$ cat src/rtl/wb_arb_pkg.sv
// Shared types and helpers for the round-robin Wishbone arbiter.
//   arb_state_t : arbiter FSM state encoding
//   MAX_NM      : largest supported master count
//   PTR_W       : width of a priority pointer able to address MAX_NM masters
//   rr_pick()   : one-hot pick of the first requester at or after ptr, wrapping
package wb_arb_pkg;

    typedef enum logic {
        IDLE  = 1'b0,
        GRANT = 1'b1
    } arb_state_t;

    localparam int MAX_NM = 16;
    localparam int PTR_W  = 4;

    // Requests are zero-padded to MAX_NM, so wrapping modulo MAX_NM gives
    // the same winner as wrapping modulo the real master count.
    function automatic logic [MAX_NM-1:0] rr_pick(input logic [MAX_NM-1:0] req,
                                                  input logic [PTR_W-1:0]  ptr);
        logic [MAX_NM-1:0] gnt;
        logic [PTR_W-1:0]  idx;
        logic              found;
        gnt   = '0;
        found = 1'b0;
        for (int i = 0; i < MAX_NM; i++) begin
            idx = ptr + PTR_W'(i);
            if (!found && req[idx]) begin
                gnt[idx] = 1'b1;
                found    = 1'b1;
            end
        end
        return gnt;
    endfunction

endpackage

$ cat src/rtl/wb_arbiter_rr_if.sv
// Bus bundle between NM Wishbone classic masters, the arbiter and one slave.
//   m_*     : per-master request vectors and per-master responses
//   s_*     : single shared slave port
// Modports:
//   slave   : arbiter's face towards the masters (it is their slave)
//   master  : arbiter's face towards the shared slave (it is its master)
interface wb_arbiter_rr_if #(
    parameter int NM = 4,
    parameter int AW = 16,
    parameter int DW = 16
);
    logic [NM-1:0]         m_cyc;
    logic [NM-1:0]         m_stb;
    logic [NM-1:0]         m_we;
    logic [NM-1:0][AW-1:0] m_adr;
    logic [NM-1:0][DW-1:0] m_dat_i;
    logic [DW-1:0]         m_dat_o;
    logic [NM-1:0]         m_ack;
    logic [NM-1:0]         m_err;
    logic [NM-1:0]         m_stall;

    logic                  s_cyc;
    logic                  s_stb;
    logic                  s_we;
    logic [AW-1:0]         s_adr;
    logic [DW-1:0]         s_dat_o;
    logic [DW-1:0]         s_dat_i;
    logic                  s_ack;

    modport slave (
        input  m_cyc, m_stb, m_we, m_adr, m_dat_i,
        output m_dat_o, m_ack, m_err, m_stall
    );

    modport master (
        output s_cyc, s_stb, s_we, s_adr, s_dat_o,
        input  s_dat_i, s_ack
    );
endinterface

$ cat src/rtl/wb_arb_mux.sv
// Combinational owner-indexed request mux and response demux.
//   i_active        : arbiter is in GRANT
//   i_owner         : index of the granted master
//   i_timeout       : watchdog firing this cycle
//   i_m_*           : per-master request signals
//   i_s_ack         : slave ack
//   o_s_*           : request presented to the slave
//   o_m_ack/err     : one-hot (or zero) responses to the owner
//   o_m_stall       : 1 for every master that is not the owner
//   o_owner_cyc/stb : raw owner cyc/stb for the FSM and watchdog
module wb_arb_mux #(
    parameter int NM = 4,
    parameter int AW = 16,
    parameter int DW = 16,
    parameter int IW = 2
) (
    input  logic                  i_active,
    input  logic [IW-1:0]         i_owner,
    input  logic                  i_timeout,
    input  logic [NM-1:0]         i_m_cyc,
    input  logic [NM-1:0]         i_m_stb,
    input  logic [NM-1:0]         i_m_we,
    input  logic [NM-1:0][AW-1:0] i_m_adr,
    input  logic [NM-1:0][DW-1:0] i_m_dat,
    input  logic                  i_s_ack,
    output logic                  o_s_cyc,
    output logic                  o_s_stb,
    output logic                  o_s_we,
    output logic [AW-1:0]         o_s_adr,
    output logic [DW-1:0]         o_s_dat,
    output logic [NM-1:0]         o_m_ack,
    output logic [NM-1:0]         o_m_err,
    output logic [NM-1:0]         o_m_stall,
    output logic                  o_owner_cyc,
    output logic                  o_owner_stb
);
    logic [NM-1:0] w_sel;

    assign w_sel       = i_active ? (NM'(1) << i_owner) : '0;

    assign o_owner_cyc = i_active & i_m_cyc[i_owner];
    assign o_owner_stb = i_active & i_m_stb[i_owner];

    assign o_s_cyc     = o_owner_cyc;
    // The watchdog cycle withdraws the strobe so a late ack cannot also land.
    assign o_s_stb     = o_owner_stb & ~i_timeout;
    assign o_s_we      = i_active & i_m_we[i_owner];
    assign o_s_adr     = i_active ? i_m_adr[i_owner] : '0;
    assign o_s_dat     = i_active ? i_m_dat[i_owner] : '0;

    // Acks without a live strobe (idle, stb low, watchdog cycle) are dropped.
    assign o_m_ack     = (o_s_stb & i_s_ack) ? w_sel : '0;
    assign o_m_err     = i_timeout ? w_sel : '0;
    assign o_m_stall   = ~w_sel;
endmodule

$ cat src/rtl/wb_arbiter_rr.sv
// Round-robin arbiter sharing one Wishbone classic slave among NM masters.
// Grants per bus cycle (cyc), locks the grant until the owner drops cyc and
// terminates unacknowledged strobes with a one-cycle error after TIMEOUT.
//   i_clk  : bus clock
//   i_rst  : asynchronous active-high reset
//   m_bus  : master-side signals (slave modport)
//   s_bus  : slave-side signals (master modport)
//   o_gnt  : current one-hot grant
//
// state | meaning
// IDLE  | no owner, s_cyc=0; arbitrate among m_cyc from the pointer
// GRANT | owner routed to the slave until its cyc falls
module wb_arbiter_rr
    import wb_arb_pkg::*;
#(
    parameter int NM      = 4,
    parameter int AW      = 16,
    parameter int DW      = 16,
    parameter int TIMEOUT = 255
) (
    input  logic            i_clk,
    input  logic            i_rst,
    wb_arbiter_rr_if.slave  m_bus,
    wb_arbiter_rr_if.master s_bus,
    output logic [NM-1:0]   o_gnt
);
    localparam int IW = (NM > 1) ? $clog2(NM) : 1;
    localparam int WW = (TIMEOUT > 0) ? $clog2(TIMEOUT + 1) : 1;

    arb_state_t        r_state;
    logic [NM-1:0]     r_gnt;
    logic [IW-1:0]     r_owner;
    logic [IW-1:0]     r_ptr;
    logic [WW-1:0]     r_wdog;

    logic [MAX_NM-1:0] w_pick;
    logic [IW-1:0]     w_pick_idx;
    logic [IW-1:0]     w_ptr_next;
    logic              w_active;
    logic              w_owner_cyc;
    logic              w_owner_stb;
    logic              w_timeout;

    assign w_pick     = rr_pick(MAX_NM'(m_bus.m_cyc), PTR_W'(r_ptr));
    assign w_active   = (r_state == GRANT);
    assign w_ptr_next = (r_owner == IW'(NM - 1)) ? '0 : r_owner + 1'b1;
    assign w_timeout  = (TIMEOUT != 0) && w_active && w_owner_stb &&
                        (r_wdog == WW'(TIMEOUT));

    always_comb begin
        w_pick_idx = '0;
        for (int i = 0; i < MAX_NM; i++) begin
            if (w_pick[i]) w_pick_idx = IW'(i);
        end
    end

    always_ff @(posedge i_clk or posedge i_rst) begin
        if (i_rst) begin
            r_state <= IDLE;
            r_gnt   <= '0;
            r_owner <= '0;
            r_ptr   <= '0;
            r_wdog  <= '0;
        end else begin
            case (r_state)
                IDLE: begin
                    r_wdog <= '0;
                    if (|m_bus.m_cyc) begin
                        r_gnt   <= w_pick[NM-1:0];
                        r_owner <= w_pick_idx;
                        r_state <= GRANT;
                    end
                end
                GRANT: begin
                    if (!w_owner_cyc) begin
                        r_gnt   <= '0;
                        r_ptr   <= w_ptr_next;
                        r_wdog  <= '0;
                        r_state <= IDLE;
                    end else if (w_timeout || !w_owner_stb || s_bus.s_ack) begin
                        r_wdog <= '0;
                    end else if (TIMEOUT != 0) begin
                        r_wdog <= r_wdog + 1'b1;
                    end
                end
                default: r_state <= IDLE;
            endcase
        end
    end

    wb_arb_mux #(
        .NM (NM),
        .AW (AW),
        .DW (DW),
        .IW (IW)
    ) u_mux (
        .i_active    (w_active),
        .i_owner     (r_owner),
        .i_timeout   (w_timeout),
        .i_m_cyc     (m_bus.m_cyc),
        .i_m_stb     (m_bus.m_stb),
        .i_m_we      (m_bus.m_we),
        .i_m_adr     (m_bus.m_adr),
        .i_m_dat     (m_bus.m_dat_i),
        .i_s_ack     (s_bus.s_ack),
        .o_s_cyc     (s_bus.s_cyc),
        .o_s_stb     (s_bus.s_stb),
        .o_s_we      (s_bus.s_we),
        .o_s_adr     (s_bus.s_adr),
        .o_s_dat     (s_bus.s_dat_o),
        .o_m_ack     (m_bus.m_ack),
        .o_m_err     (m_bus.m_err),
        .o_m_stall   (m_bus.m_stall),
        .o_owner_cyc (w_owner_cyc),
        .o_owner_stb (w_owner_stb)
    );

    assign m_bus.m_dat_o = s_bus.s_dat_i;
    assign o_gnt         = r_gnt;
endmodule
$ cat src/flat_wrapper.sv
// flat-port wrapper written by rule: the top's interface ports become plain ports
module wb_arbiter_rr_flat import wb_arb_pkg::*;
#(
    parameter int NM      = 4,
    parameter int AW      = 16,
    parameter int DW      = 16,
    parameter int TIMEOUT = 255
)
  (i_clk, i_rst, o_gnt, m_bus_m_cyc, m_bus_m_stb, m_bus_m_we, m_bus_m_adr, m_bus_m_dat_i, m_bus_m_dat_o, m_bus_m_ack, m_bus_m_err, m_bus_m_stall, s_bus_s_cyc, s_bus_s_stb, s_bus_s_we, s_bus_s_adr, s_bus_s_dat_o, s_bus_s_dat_i, s_bus_s_ack);
  wb_arbiter_rr_if #(.NM(NM), .AW(AW), .DW(DW)) m_bus_i ();
  wb_arbiter_rr_if #(.NM(NM), .AW(AW), .DW(DW)) s_bus_i ();
  input  logic i_clk;
  input  logic i_rst;
  output logic [NM-1:0] o_gnt;
  input wire logic [$bits(m_bus_i.m_cyc)-1:0] m_bus_m_cyc;
  input wire logic [$bits(m_bus_i.m_stb)-1:0] m_bus_m_stb;
  input wire logic [$bits(m_bus_i.m_we)-1:0] m_bus_m_we;
  input wire logic [$bits(m_bus_i.m_adr)-1:0] m_bus_m_adr;
  input wire logic [$bits(m_bus_i.m_dat_i)-1:0] m_bus_m_dat_i;
  output wire logic [$bits(m_bus_i.m_dat_o)-1:0] m_bus_m_dat_o;
  output wire logic [$bits(m_bus_i.m_ack)-1:0] m_bus_m_ack;
  output wire logic [$bits(m_bus_i.m_err)-1:0] m_bus_m_err;
  output wire logic [$bits(m_bus_i.m_stall)-1:0] m_bus_m_stall;
  output wire logic [$bits(s_bus_i.s_cyc)-1:0] s_bus_s_cyc;
  output wire logic [$bits(s_bus_i.s_stb)-1:0] s_bus_s_stb;
  output wire logic [$bits(s_bus_i.s_we)-1:0] s_bus_s_we;
  output wire logic [$bits(s_bus_i.s_adr)-1:0] s_bus_s_adr;
  output wire logic [$bits(s_bus_i.s_dat_o)-1:0] s_bus_s_dat_o;
  input wire logic [$bits(s_bus_i.s_dat_i)-1:0] s_bus_s_dat_i;
  input wire logic [$bits(s_bus_i.s_ack)-1:0] s_bus_s_ack;
  assign m_bus_i.m_cyc = m_bus_m_cyc;
  assign m_bus_i.m_stb = m_bus_m_stb;
  assign m_bus_i.m_we = m_bus_m_we;
  assign m_bus_i.m_adr = m_bus_m_adr;
  assign m_bus_i.m_dat_i = m_bus_m_dat_i;
  assign m_bus_m_dat_o = m_bus_i.m_dat_o;
  assign m_bus_m_ack = m_bus_i.m_ack;
  assign m_bus_m_err = m_bus_i.m_err;
  assign m_bus_m_stall = m_bus_i.m_stall;
  assign s_bus_s_cyc = s_bus_i.s_cyc;
  assign s_bus_s_stb = s_bus_i.s_stb;
  assign s_bus_s_we = s_bus_i.s_we;
  assign s_bus_s_adr = s_bus_i.s_adr;
  assign s_bus_s_dat_o = s_bus_i.s_dat_o;
  assign s_bus_i.s_dat_i = s_bus_s_dat_i;
  assign s_bus_i.s_ack = s_bus_s_ack;
  wb_arbiter_rr #(.NM(NM), .AW(AW), .DW(DW), .TIMEOUT(TIMEOUT)) u_core (.i_clk(i_clk), .i_rst(i_rst), .m_bus(m_bus_i), .s_bus(s_bus_i), .o_gnt(o_gnt));
endmodule
$ cat config.mk
export PLATFORM = asap7
export DESIGN_NAME = wb_arbiter_rr_flat
export DESIGN_NICKNAME = d
export VERILOG_FILES = /design/src/rtl/wb_arb_pkg.sv /design/src/rtl/wb_arbiter_rr_if.sv /design/src/rtl/wb_arb_mux.sv /design/src/rtl/wb_arbiter_rr.sv /design/src/flat_wrapper.sv
export SDC_FILE = /design/constraint.sdc
export NUM_CORES = 1
export LEC_CHECK = 0
export ABC_AREA = 1
export BUFFER_PORTS_ARGS = -buffer_cell BUFx2_ASAP7_75t_R
export CORE_MARGIN = 0.75
export CORE_UTILIZATION = 42
export CORNER = TC
export CTS_CLUSTER_SIZE = 40
export DETAILED_ROUTE_END_ITERATION = 10
export PLACE_DENSITY = 0.9
export REMOVE_ABC_BUFFERS = 1
export SLEW_MARGIN = 20
export SYNTH_ARGS = -nofsm -noshare
export SYNTH_HDL_FRONTEND = slang
export SYNTH_SLANG_ARGS = --single-unit
$ cat constraint.sdc
# times in ps, capacitances in fF
create_clock -name i_clk -period 310 [get_ports i_clk]
set_input_delay 62 -clock i_clk [delete_from_list [all_inputs] [get_ports i_clk]]
set_output_delay 62 -clock i_clk [all_outputs]
set_load 2 [all_outputs]
# After elaboration in Yosys (flattened, before gate mapping)

Cells that the tools add are included.

Bits in latches: 0
Bits of input ports: 159
Logic and storage cells: 274
Memories kept: 0
Output and inout port bits: 67
Bits in read-only memories: 0
Memory bits (writable): 0
Register bits after elaboration: 17

Multiply operators: 0
Eq/ne operators: 4
Reduce and logical (&&, ||, !) cells: 55
Magnitude comparators: 33
Add/subtract/negate cells: 17
Div/mod/pow operators: 0
Bitwise gates (word level): 24
Shift-type cells: 1
Muxes and demuxes: 135

Operator list:

| cell                                                                   | number |
|---|---|
| 16-bit two-way mux                                                     | 19 |
| 16-bit bitwise OR                                                      | 15 |
| 4-bit by 5-bit < comparator with 1-bit output (second input constant)  | 15 |
| 16-bit binary-select mux with 2-bit select                             | 2 |
| 1-bit binary-select mux with 4-bit select                              | 15 |
| 1-bit demux with 4-bit select                                          | 15 |
| 4-bit by 1-bit >= comparator with 1-bit output (second input constant) | 15 |
| 1-bit two-way mux                                                      | 53 |
| 1-bit logical AND                                                      | 33 |
| 2-bit two-way mux                                                      | 15 |
| 4-bit two-way mux                                                      | 6 |
| 2-bit by 3-bit adder with 4-bit output (second input constant)         | 4 |
| 2-bit by 4-bit adder with 4-bit output (second input constant)         | 4 |
| 1-bit zero test                                                        | 16 |
| 8-bit two-way mux                                                      | 2 |
| 8-bit one-hot mux with 2 select lines                                  | 1 |
| 3-bit by 3-bit adder with 4-bit output (second input constant)         | 2 |
| 8-bit by 1-bit adder with 8-bit output (second input constant)         | 1 |
| 1-bit binary-select mux with 2-bit select                              | 4 |
| 8-bit == test (second input constant)                                  | 1 |
| 4-bit one-hot mux with 2 select lines                                  | 1 |
| 2-bit by 2-bit adder with 3-bit output (second input constant)         | 2 |
| 2-bit AND reduction                                                    | 3 |
| 1-bit AND                                                              | 5 |
| 17 further kinds                                                       | 20 |

# Longest topological paths before layout

Gate-level depths: netlist (run 1).

Depth after elaboration: 63
Depth in mapped cells: 11
Gate-level depth less buffers: 10

# Hierarchy

Synthesis (run 1) repeated with hierarchy kept, for this count alone.

Cells, all modules: 315
Area, all modules: 36.785 sq um

Modules (own cells, without submodules):

| module        | area an instance (sq um) | seq. area each (sq um) | instances | cells an instance |
|---|---|---|---|---|
| wb_arbiter_rr | 20.077                   | 6.444                  | 1         | 165 |
| wb_arb_mux    | 16.709                   | 0.000                  | 1         | 150 |

# Worst setup path before layout (run 1)

Ideal clock, no wire load.

Kind: reg2out
Start: register u_core.r_wdog[0]
End: output port m_bus_m_ack[0]
Path slack: 0.2 ps
Cell stages (with the launch flop): 10
Buffers on the path: 0
Arrival: 247.8 ps
Path through: DFFASRHQNx1 > NOR2x1 > AND2x2 > NAND2x1 > NOR2x1 > AND3x1 > AO21x2 > INVx2 > NAND2x2 > NOR2x1

Word-level cells in the longest chain between the ends: 6

RTL lines:

| element                | line                | source |
|---|---|---|
| from (decl)            | wb_arbiter_rr.sv:34 | `logic [WW-1:0] r_wdog;` |
| from (signal assigned) | wb_arbiter_rr.sv:83 | `r_wdog <= r_wdog + 1'b1;` |
| 8-bit == test          | wb_arbiter_rr.sv:48 | `(r_wdog == WW'(TIMEOUT));` |
| 1-bit logical AND      | wb_arbiter_rr.sv:47 | `assign w_timeout = (TIMEOUT != 0) && w_active && w_owner_stb &&` |
| 1-bit NOT              | wb_arb_mux.sv:46    | `assign o_s_stb = o_owner_stb & ~i_timeout;` |
| 1-bit AND              | wb_arb_mux.sv:46    |  |
| named net s_bus_s_stb  | flat_wrapper.sv:25  | `output wire logic [$bits(s_bus_i.s_stb)-1:0] s_bus_s_stb;` |
| 1-bit AND              | wb_arb_mux.sv:52    | `assign o_m_ack = (o_s_stb & i_s_ack) ? w_sel : '0;` |
| 4-bit two-way mux      | wb_arb_mux.sv:52    |  |
| to (decl)              | flat_wrapper.sv:21  | `output wire logic [$bits(m_bus_i.m_ack)-1:0] m_bus_m_ack;` |

The timed path passes the listed nets, and every way through them passes these cells.

# Worst setup path after layout (run 1)

Start: register u_core.r_wdog[0]
End: output port m_bus_m_ack[0]

Word-level cells in the longest chain between the ends: 6

RTL lines:

| element           | line |
|---|---|
| 8-bit == test     | wb_arbiter_rr.sv:48 |
| 1-bit logical AND | wb_arbiter_rr.sv:47 |
| 1-bit NOT         | wb_arb_mux.sv:46 |
| 1-bit AND         | wb_arb_mux.sv:46 |
| 1-bit AND         | wb_arb_mux.sv:52 |
| 4-bit two-way mux | wb_arb_mux.sv:52 |

Every way passes these cells.

==> results of run 1 <==
[cells by family after synthesis]
group | count (synthesis) | share of synthesized area
AO/OA/AOI/OAI | 133 | 0.445
AND/OR/NAND/NOR | 81 | 0.221
XOR/XNOR | 7 | 0.0315
buffers and inverters | 64 | 0.120
other | 1 | 0.00123
flip-flops | 17 | 0.181
[timing repair]
item	in CTS	in global routing
endpoints found under the setup margin	44	58
setup buffers	14	20
cloned	12	7
pin swaps	33	66
resized for setup	134	69
endpoints found under the hold margin	0	0
[sequential cells by signal, summed over array words and instances (netlist names)]
name and count:
u_core.o_gnt 4, u_core.r_owner 2, u_core.r_ptr 2, u_core.r_state 1, u_core.r_wdog 8
[worst max-delay path, delay by kind of cell, from the launching register on]
family | cells | cell delay [ps]
AO/OA/AOI/OAI | 1 | 25
buffers and inverters | 2 | 33
flip-flops | 1 | 69
AND/OR/NAND/NOR | 7 | 136
[per-stage QoR]
step	total power, mW	setup slack [ps]
floorplan	0.663	-66.8
global placement	0.891	-2.79
detailed placement	0.904	-7.07
CTS	1.21	-57.9
global route	1.45	-75.9
finish	1.41	-63.1
[layout by cell type (no fill, tap or decap), types with 7 or more instances in the layout]
master,instances
AND2x2,14
AO22x1,26
BUFx6f,50
NOR2x1,20
BUFx12f,11
DFFASRHQNx1,17
TIEHIx1,17
NAND2x1,19
OA21x2,39
INVx1,21
BUFx3,48
BUFx2,152
NOR2x2,9
NAND2x2,7
OAI21x1,11
AO22x2,42
[worst max-delay path by stage]
stage / startpoint / end / slack, ps / cells past startpoint
finish: u_core.r_wdog[0] / m_bus_m_ack[0] / -63 / 10
global route: u_core.r_wdog[1] / m_bus_m_ack[0] / -76 / 10
CTS: u_core.r_wdog[0] / m_bus_m_ack[0] / -58 / 10
detailed placement: u_core.r_wdog[1] / m_bus_m_ack[0] / -7 / 10
global placement: u_core.r_wdog[1] / m_bus_m_ack[2] / -3 / 10
floorplan: u_core.r_state / m_bus_m_ack[0] / -67 / 6
[metal layers]
layer	wire length [um]	GRT usage
M3	731	0.290
M5	118	0.0455
M2	428	0.271
M7	0	0
M4	223	0.0509
M6	11	0.0123
[report_power, final]
| part | leakage, nW | switching (mW) | internal [mW] | total (mW) |
|---|---|---|---|---|
| logic | 59.0 | 0.559 | 0.732 | 1.29 |
| registers | 2.64 | 0.0113 | 0.0726 | 0.0840 |
| clock network | 0.273 | 0.0214 | 0.0132 | 0.0346 |
| total | 61.9 | 0.592 | 0.818 | 1.41 |
[final cells by class]
| class | instances | area (um^2) |
|---|---|---|
| well taps | 66 | 1.92 |
| flip-flops and latches | 17 | 6.44 |
| multi-input cells | 221 | 26.1 |
| repair buffers | 259 | 25.5 |
| tie cells | 17 | 0.744 |
| clock buffers | 4 | 0.292 |
| fillers | 355 | 19.5 |
| inverters | 27 | 1.33 |
==> flow_metrics.env, run 1 <==
export IMPL_synthTopCellsByArea="AO22x1, DFFASRHQNx1, OA21x2, BUFx2, NAND2x1"
export IMPL_die_w_um=10.7
export IMPL_dp_cells=558
export IMPL_final_setup_viol_count=56
export IMPL_grt_pass1_vias=3935
export IMPL_irDropWorstVdd_uv=7880
export IMPL_critPathLaunchType="flip-flop"
export IMPL_synth_flop_cell="DFFASRHQNx1"
export IMPL_core_um2=81.8
export IMPL_clockBufferDepth=2
export IMPL_netlist_area_um2=35.6
export IMPL_worstHoldPathType="in -> async"
export IMPL_cts_root_buf="BUFx2"
export IMPL_clk_latency_ps=46
export IMPL_yosysTopAreaCell="AO22x1"
export IMPL_rr_endpoint="u_core.r_wdog[6]"
export IMPL_layout_cells_non_filler=611
export IMPL_initial_core_util=0.435
export IMPL_drive_gt1_frac=0.721
export IMPL_overflow=0
export IMPL_dr_first_iter_drc_count=46
export IMPL_htreeDepth=1
export IMPL_max_cap_violations=0
export IMPL_tightest_slew_ps=152
export IMPL_synth_most_common_cell="AO22x1"
export IMPL_rrSetupSlack_ps=-21
export IMPL_yosysTopAreaCellShare=0.251
export IMPL_holdWs_ps=45.5
export IMPL_leakagePower_nw=61.9
export IMPL_synth_seq_area_share=0.181
export IMPL_cts_tree="built"
export IMPL_tns_ps=-2226
export IMPL_wl_per_cell_um=2.48
export IMPL_min_period_ps=373
export IMPL_dp_hpwl_um=962
export IMPL_period_share=1.20
export IMPL_drtAntennaViolNets=0
export IMPL_critPathRequiredTime_ps=248
export IMPL_final_hold_viol_count=0
export IMPL_crit_chain="NOR2x1 > AND2x2 > NAND2x2 > NOR2x2 > AND3x1 > AO21x2 > INVx2 > NAND2x2 > NOR2x1 > BUFx3"
export IMPL_final_nets=705
export IMPL_ios=226
export IMPL_finalWeightedCongestion=0.552
export IMPL_drcViolationCount=0
export IMPL_setup_worst_path_class="reg -> out"
export IMPL_max_freq_mhz=2680
export IMPL_cts_sinks=17
export IMPL_r2r_start="u_core.r_owner[1]"
export IMPL_status="finished with violations"
export IMPL_drv_slew=0
export IMPL_synth_cell_types=31
export IMPL_cellPowerDensity_mw_per_mm2=22600
export IMPL_die_area_um2=115
export IMPL_violations="setup timing"
export IMPL_skew_ps=2.95
export IMPL_routed_wl_um=1510
export IMPL_slew_headroom=0.525
export IMPL_synth_seq_cells=17
export IMPL_syn_area_per_cell_um2=0.118
export IMPL_cpPeakStageDelay_ps=69
export IMPL_synth_common_cells="AO22x1, OA21x2, BUFx2"
export IMPL_arrival_ps=311
export IMPL_holdBufCountCts=0
export IMPL_crit_path_top_delay_cell="DFFASRHQNx1"
export IMPL_post_dp_cell_area_um2=51.0
export IMPL_vias_per_cell=6.99
export IMPL_clk_pin_slew_ps=31
export IMPL_rsz0062_at_grt="true"
export IMPL_stdcell_area_um2=62.3
export IMPL_async_reset_ff_frac=1.00
export IMPL_die_h_um=10.7
export IMPL_vias=4271
export IMPL_firstDrtPassIters=3
export IMPL_diodes=0
export IMPL_synth_warnings=1
export IMPL_grt_usage=0.137
export IMPL_setup_ws_ps=-63.1
export IMPL_rows=33
export IMPL_syn_to_final_growth_pct=74.9
export IMPL_grt_max_degree=37
export IMPL_numCtsBuffers=3
export IMPL_worstSetupEndpointType="primary output"
export IMPL_portBuffers=193
export IMPL_final_util=0.761
export IMPL_grt_pass1_wl_um=1950
export IMPL_synthCells=303
export IMPL_reg2reg_depth=12
export IMPL_worstPathMaxFanout=4
Note: power is estimated with default switching activity, not from simulation.
==> run 2: changes to the inputs <==
--- a/config.mk
+++ b/config.mk
@@ -8,13 +8,15 @@
 export ABC_AREA = 1
 export BUFFER_PORTS_ARGS = -buffer_cell BUFx2_ASAP7_75t_R
 export CORE_MARGIN = 0.75
-export CORE_UTILIZATION = 42
+export CORE_UTILIZATION = 43
 export CORNER = TC
 export CTS_CLUSTER_SIZE = 40
 export DETAILED_ROUTE_END_ITERATION = 10
-export PLACE_DENSITY = 0.9
+export PLACE_DENSITY = 0.91
 export REMOVE_ABC_BUFFERS = 1
 export SLEW_MARGIN = 20
 export SYNTH_ARGS = -nofsm -noshare
 export SYNTH_HDL_FRONTEND = slang
+export SYNTH_HIERARCHICAL = 1
+export SYNTH_MINIMUM_KEEP_SIZE = 0
 export SYNTH_SLANG_ARGS = --single-unit
==> run 2 against run 1 <==
Compared with the run above: the run still ends with setup timing unresolved; routed wire length decreased by 8.8%; utilization down 4.3 points; cell count grew 0.65%; setup slack worse by 25 ps; cell area down 2.3%; maximum frequency fell by 6.3%; sequential cell count stayed put; critical endpoint is now m_bus_m_ack[2]; largest power group unchanged.
==> flow_metrics.env, run 2 <==
export IMPL_status="finished with violations"
export IMPL_violations="setup timing"
export IMPL_tightest_slew_ps=146
export IMPL_finalWeightedCongestion=0.602
export IMPL_yosysTopAreaCell="AO22x1"
export IMPL_cts_root_buf="BUFx2"
export IMPL_grt_pass1_vias=4255
export IMPL_holdWs_ps=46.0
export IMPL_worstSetupEndpointType="primary output"
export IMPL_path_delay_family="simple AND/OR/NAND/NOR gates"
export IMPL_setup_worst_path_class="reg -> out"
export IMPL_dp_slack_ps=-20.5
export IMPL_largest_register_ffs=8
export IMPL_clk_pin_slew_ps=32
export IMPL_r2r_start="u_core/r_owner[1]"
export IMPL_grt_usage=0.138
export IMPL_vias_per_cell=6.80
export IMPL_initial_core_util=0.434
export IMPL_reg2reg_depth=10
export IMPL_synth_fa_ha_area_frac=0
export IMPL_crit_path_frequent_cell="AND3x1"
export IMPL_async_reset_ff_frac=1.00
export IMPL_synth_xor_xnor_area_share=0.0135
export IMPL_htreeDepth=1
export IMPL_crit_path_top_delay_cell="DFFASRHQNx1"
export IMPL_rows=34
export IMPL_die_h_um=10.7
export IMPL_clk_latency_ps=45
export IMPL_irDropWorstVdd_uv=6250
export IMPL_synth_warnings=34
export IMPL_grt_pass1_wl_um=1990
export IMPL_routed_wl_um=1380
export IMPL_portBuffers=193
export IMPL_drv_slew=0
export IMPL_overflow=0
export IMPL_synth_seq_area_share=0.175
export IMPL_numCtsBuffers=3
export IMPL_dr_first_iter_drc_count=44
export IMPL_arrival_ps=336
export IMPL_m4_wirelength_um=199
export IMPL_dp_hpwl_um=969
export IMPL_max_cap_violations=0
export IMPL_syn_area_per_cell_um2=0.117
export IMPL_critPathRequiredTime_ps=248
export IMPL_synth_flop_cell="DFFASRHQNx1"
export IMPL_drive_gt1_frac=0.702
export IMPL_cts_tree="built"
export IMPL_synthTopCellsByArea="AO22x1, DFFASRHQNx1, OA21x2, BUFx2, NOR2x1"
export IMPL_drcViolationCount=0
export IMPL_yosysTopAreaCellShare=0.246
export IMPL_routedLengthm2_um=377
export IMPL_final_setup_viol_count=60
export IMPL_critPathLaunchType="flip-flop"
export IMPL_final_common_cell="BUFx2"
export IMPL_synth_comb_area_leader="compound AO/OA/AOI/OAI gates"
export IMPL_firstDrtPassIters=4
export IMPL_worstPathMaxFanout=4
export IMPL_drtAntennaViolNets=0
export IMPL_top_register="u_core/r_wdog"
export IMPL_ios=226
export IMPL_final_nets=707
export IMPL_setup_ws_ps=-88.3
export IMPL_leakagePower_nw=58.6
export IMPL_min_period_ps=398
export IMPL_cpPeakStageDelay_ps=67
export IMPL_cp_num_buf_inv=3
export IMPL_crit_chain="INVx1 > AND3x1 > AND3x1 > AND2x2 > AND4x1 > INVx2 > NAND3x2 > NOR2x1 > BUFx3"
export IMPL_synth_most_common_cell="AO22x1"
export IMPL_syn_to_final_growth_pct=65.4
export IMPL_clockBufferDepth=2
export IMPL_synth_compound_area_frac=0.459
export IMPL_synth_seq_cells=17
export IMPL_rsz0062_at_grt="true"
export IMPL_yosys_area_share_simple=0.217
export IMPL_synth_cell_types=32
export IMPL_final_hold_viol_count=0
export IMPL_die_area_um2=116
export IMPL_cts_sinks=17
export IMPL_skew_ps=3.81
export IMPL_worstHoldPathType="in -> async"
export IMPL_wl_per_cell_um=2.24
export IMPL_slew_headroom=0.543
export IMPL_rr_endpoint="u_core/r_wdog[3]"
export IMPL_cellPowerDensity_mw_per_mm2=20800
export IMPL_netlist_area_um2=36.8
export IMPL_synth_common_cells="AO22x1, OA21x2, BUFx2"
export IMPL_grt_max_degree=24
export IMPL_synthCells=315
export IMPL_die_w_um=10.7
export IMPL_wl_m3_um=687
export IMPL_period_share=1.28
export IMPL_vias=4181
export IMPL_diodes=0
export IMPL_layout_common_cells="BUFx2, BUFx6f, AO22x2"
export IMPL_core_um2=84.8
export IMPL_rrSetupSlack_ps=-27
export IMPL_max_freq_mhz=2510
run 2: cell count changes after synthesis, moves of 3 or more:
cell     previous run  this run
NOR2x2              6         2
NAND2x1            24        18
XOR2x2              6         1
AND3x1              3         9
OAI21x1            11        15
INVx1              24        31
AND2x2             15        12
AOI22x1             3         0
AOI21x1             5         8
NAND2x2             2         5
run 2: area by class of cell:
class	count	area [um^2]
Clock buffer	4	0.292
Fill cell	379	23.9
Inverter	34	1.65
Multi-Input combinational cell	225	26.7
Sequential cell	17	6.44
Tap cell	68	1.98
Tie cell	17	0.744
Timing Repair Buffer	250	23.0
run 2: what timing repair did:
| action | CTS | global route |
|---|---|---|
| endpoints found under the hold margin | 0 | 0 |
| hold buffers | 0 | 0 |
| endpoints found under the setup margin | 57 | 63 |
| resized for setup | 144 | 38 |
| cloned | 10 | 1 |
| setup buffers | 6 | 11 |
| pin swaps | 66 | 33 |
run 2: stage by stage:
stage               utilization  cell area (um^2)  setup TNS, ps  total power, mW  std cells
floorplan                     -              34.2          -3687            0.665        293
CTS                       0.693              58.8          -2091             1.18        604
global placement          0.630              53.4           -137            0.923        584
detailed placement        0.630              53.4           -327            0.938        584
global route              0.718              60.9          -2903             1.30        615
finish                    0.718              60.9          -2329             1.26        615
run 2: worst max-delay path by stage:
stage                                 from             end  slack [ps]  cells past startpoint
after global routing      u_core/r_wdog[2]  m_bus_m_ack[2]         -93                      9
after global placement    u_core/r_wdog[1]  m_bus_m_ack[2]         -18                      9
after detailed placement  u_core/r_wdog[1]  m_bus_m_ack[2]         -21                      9
after CTS                 u_core/r_wdog[0]  m_bus_m_ack[1]         -70                      9
final                     u_core/r_wdog[2]  m_bus_m_ack[2]         -88                      9
after floorplan             u_core/r_state  m_bus_m_ack[0]        -152                      7
run 2: per-layer routing:
metal,vias up,part of all wire,global-route usage
M7,-,0.0022,0
M6,2,0.017,0.0249
M5,24,0.064,0.0396
M4,121,0.14,0.0808
M3,407,0.50,0.294
M2,2078,0.27,0.243
M1,1549,-,-
run 2: logic make-up after synthesis:
kind of cell / Yosys count
buffers and inverters: 72
AO/OA/AOI/OAI: 142
flip-flops: 17
AND/OR/NAND/NOR: 80
XOR/XNOR: 3
other: 1
run 2: power by group:
part | switching (mW) | total, mW | leakage [nW] | internal (mW)
registers | 0.00905 | 0.0790 | 2.61 | 0.0699
logic | 0.537 | 1.15 | 55.7 | 0.612
clock network | 0.0214 | 0.0346 | 0.273 | 0.0132
total | 0.568 | 1.26 | 58.6 | 0.695
==> run 3: changes to the inputs <==
--- a/config.mk
+++ b/config.mk
@@ -5,18 +5,15 @@
 export SDC_FILE = /design/constraint.sdc
 export NUM_CORES = 1
 export LEC_CHECK = 0
-export ABC_AREA = 1
 export BUFFER_PORTS_ARGS = -buffer_cell BUFx2_ASAP7_75t_R
 export CORE_MARGIN = 0.75
-export CORE_UTILIZATION = 43
+export CORE_UTILIZATION = 40
 export CORNER = TC
 export CTS_CLUSTER_SIZE = 40
 export DETAILED_ROUTE_END_ITERATION = 10
-export PLACE_DENSITY = 0.91
+export PLACE_DENSITY = 0.86
 export REMOVE_ABC_BUFFERS = 1
 export SLEW_MARGIN = 20
 export SYNTH_ARGS = -nofsm -noshare
 export SYNTH_HDL_FRONTEND = slang
-export SYNTH_HIERARCHICAL = 1
-export SYNTH_MINIMUM_KEEP_SIZE = 0
 export SYNTH_SLANG_ARGS = --single-unit
==> run 3 against run 2 <==
Compared with the run above: the flow still finishes with violations (setup timing); sequential power increased by 24%; setup slack improved by 30 ps; largest power group unchanged; utilization decreased by 6.0 points; cell area decreased by 1.2%; register-to-register slack improved by 5 ps; first-iteration DRC count increased by 80%.
==> flow_metrics.env, run 3 <==
export IMPL_final_nets=723
export IMPL_arrival_ps=306
export IMPL_rrSetupSlack_ps=-22
export IMPL_cellPowerDensity_mw_per_mm2=21900
export IMPL_setup_worst_path_class="reg -> out"
export IMPL_dr_first_iter_drc_count=79
export IMPL_cpPeakStageDelay_ps=66
export IMPL_crit_path_top_delay_cell="DFFASRHQNx1"
export IMPL_syn_to_final_growth_pct=58.9
export IMPL_r2r_start="u_core.r_owner[1]"
export IMPL_path_delay_family="buffers and inverters"
export IMPL_rows=35
export IMPL_holdBufCountCts=0
export IMPL_leakagePower_nw=57.2
export IMPL_top_register="u_core.r_wdog"
export IMPL_yosysTopAreaCell="AND2x2"
export IMPL_final_common_cell="BUFx2"
export IMPL_drv_slew=0
export IMPL_top_usage_layer="M3"
export IMPL_violations="setup timing"
export IMPL_synth_warnings=1
export IMPL_die_h_um=11.2
export IMPL_rsz0062_at_grt="true"
export IMPL_layout_cells_non_filler=633
export IMPL_htreeDepth=1
export IMPL_final_hold_viol_count=0
export IMPL_cts_tree="built"
export IMPL_min_period_ps=368
export IMPL_synth_common_cells="AND2x2, AO21x1, BUFx2"
export IMPL_critPathRequiredTime_ps=248
export IMPL_worstPathMaxFanout=7
export IMPL_grt_pass1_wl_um=2010
export IMPL_worstHoldPathType="in -> reg"
export IMPL_synth_most_common_cell="AND2x2"
export IMPL_yosysTopAreaCellShare=0.185
export IMPL_cp_num_buf_inv=4
export IMPL_portBuffers=193
export IMPL_ios=226
export IMPL_status="finished with violations"
export IMPL_synth_flop_cell="DFFASRHQNx1"
export IMPL_async_reset_ff_frac=1.00
export IMPL_die_w_um=11.2
export IMPL_rr_endpoint="u_core.r_wdog[3]"
export IMPL_whs_path_depth=2
export IMPL_die_area_um2=126
export IMPL_drtAntennaViolNets=0
export IMPL_irDropWorstVdd_uv=6020
export IMPL_tightest_slew_ps=150
export IMPL_routed_wl_um=1330
export IMPL_synthTopCellsByArea="AND2x2, DFFASRHQNx1, AO21x1, OA211x2, OR2x2"
export IMPL_overflow=0
export IMPL_max_cap_violations=0
export IMPL_initial_core_util=0.414
export IMPL_clk_latency_ps=46
export IMPL_drive_gt1_frac=0.714
export IMPL_setup_ws_ps=-58.2
export IMPL_synth_seq_area_share=0.170
export IMPL_critPathLaunchType="flip-flop"
export IMPL_netlist_area_um2=37.8
export IMPL_numCtsBuffers=3
export IMPL_grt_usage=0.126
export IMPL_grt_pass1_vias=4321
export IMPL_syn_area_per_cell_um2=0.105
export IMPL_m2_usage=0.225
export IMPL_crit_path_frequent_cell="BUFx6f"
export IMPL_grt_max_degree=36
export IMPL_m3_usage=0.232
export IMPL_final_setup_viol_count=51
export IMPL_dp_cells=610
export IMPL_cts_root_buf="BUFx2"
export IMPL_synthCells=361
export IMPL_crit_chain="BUFx3 > BUFx6f > BUFx12f > AND2x4 > AO21x1 > OR2x2 > OA211x2 > BUFx6f"
export IMPL_hp_start="m_bus_m_cyc[0]"
export IMPL_diodes=0
export IMPL_m4_usage=0.0863
export IMPL_synth_cell_types=30
export IMPL_dp_hpwl_um=956
export IMPL_period_share=1.19
export IMPL_clk_pin_slew_ps=31
export IMPL_worstSetupEndpointType="primary output"
export IMPL_nFillCells=472
export IMPL_layout_common_cells="BUFx2, AO21x1, AND2x2"
export IMPL_clockBufferDepth=2
export IMPL_core_um2=91.3
export IMPL_synth_seq_cells=17
export IMPL_slew_headroom=0.533
export IMPL_reg2reg_depth=10
export IMPL_whs_endpoint="u_core.o_gnt[0]"
export IMPL_tns_ps=-2244
export IMPL_largest_register_ffs=8
export IMPL_vias=4133
export IMPL_vias_per_cell=6.53
export IMPL_wl_per_cell_um=2.10
export IMPL_drcViolationCount=0
export IMPL_finalWeightedCongestion=0.609
export IMPL_skew_ps=3.80
export IMPL_max_freq_mhz=2720
export IMPL_cts_sinks=17
export IMPL_firstDrtPassIters=3
==> run 3: changes by cell type after synthesis, sizes merged, moves of 5 or more <==
cell / previous run / this run
AND2: 13 / 80
AO22: 69 / 3
AO21: 7 / 72
OA21: 40 / 2
OR2: 0 / 38
OA211: 0 / 33
NOR2: 26 / 4
INV: 34 / 13
NAND2: 23 / 11
OAI21: 15 / 6
AOI21: 8 / 0
BUF: 38 / 46
AND3: 9 / 14
==> run 3: cell type report <==
class	count	area, um^2	share of cell area
Multi-Input combinational cell	284	28.9	0.481
Timing Repair Buffer	228	20.9	0.348
Sequential cell	17	6.44	0.107
Tap cell	70	2.04	0.0339
Tie cell	17	0.744	0.0124
Inverter	13	0.642	0.0107
Clock buffer	4	0.423	0.00703
==> run 3: how the worst max path moves through the flow <==
stage,slack (ps),depth (start not counted),to,start
floorplan,-259,5,m_bus_m_ack[3],u_core.r_owner[1]
global placement,-9,6,m_bus_m_ack[3],u_core.r_wdog[3]
detailed placement,-12,6,m_bus_m_ack[3],u_core.r_wdog[0]
CTS,-60,6,m_bus_m_ack[3],u_core.r_wdog[3]
global route,-68,6,m_bus_m_ack[3],u_core.r_wdog[1]
finish,-58,8,s_bus_s_dat_o[13],u_core.r_owner[1]
==> run 3: routing by layer <==
| metal | wire [um] | part of all wire | vias up |
|---|---|---|---|
| M6 | 48 | 0.036 | 2 |
| M2 | 379 | 0.29 | 2015 |
| M3 | 580 | 0.44 | 376 |
| M1 | - | - | 1612 |
| M5 | 97 | 0.073 | 18 |
| M4 | 221 | 0.17 | 110 |
| M7 | 0 | 0 | - |
==> run 3: metrics by stage <==
stage | hold slack, ps | utilization | setup WS, ps | area (um^2) | power, mW
after floorplan | 60.7 | - | -259 | 35.2 | 0.757
after global placement | 63.9 | 0.579 | -8.72 | 52.9 | 0.985
after detailed placement | 65.2 | 0.579 | -12.4 | 52.9 | 0.995
after CTS | 41.1 | 0.652 | -59.6 | 59.5 | 1.30
after global routing | 39.7 | 0.658 | -67.9 | 60.1 | 1.36
final | 41.8 | 0.658 | -58.2 | 60.1 | 1.32
==> run 3: worst register-to-register path, stage delays in order, from the launching register on <==
cell and delay (ps):
DFFASRHQNx1 65, BUFx3 25, BUFx6f 22, BUFx12f 20, BUFx6f 17, AND2x4 17, AO211x2 25, AND3x4 31
BUFx6f 17, AND4x2 44, AND3x2 34
==> run 3: what timing repair did <==
item                       4_1_cts  5_1_grt
cloned                           7        0
setup buffers                   11        3
pin swaps                       40       14
gates resized for setup        111       10
setup endpoints to repair       48       55
==> run 3: where the power goes <==
part / switching, mW / internal (mW)
combinational: 0.475 / 0.697
clock: 0.0218 / 0.0235
sequential: 0.0207 / 0.0769
==> run 3: cell families after synthesis <==
family,share of synthesized area
XOR/XNOR,0.00848
flip-flops,0.170
other,0.00116
AND/OR/NAND/NOR,0.369
buffers and inverters,0.106
AO/OA/AOI/OAI,0.346
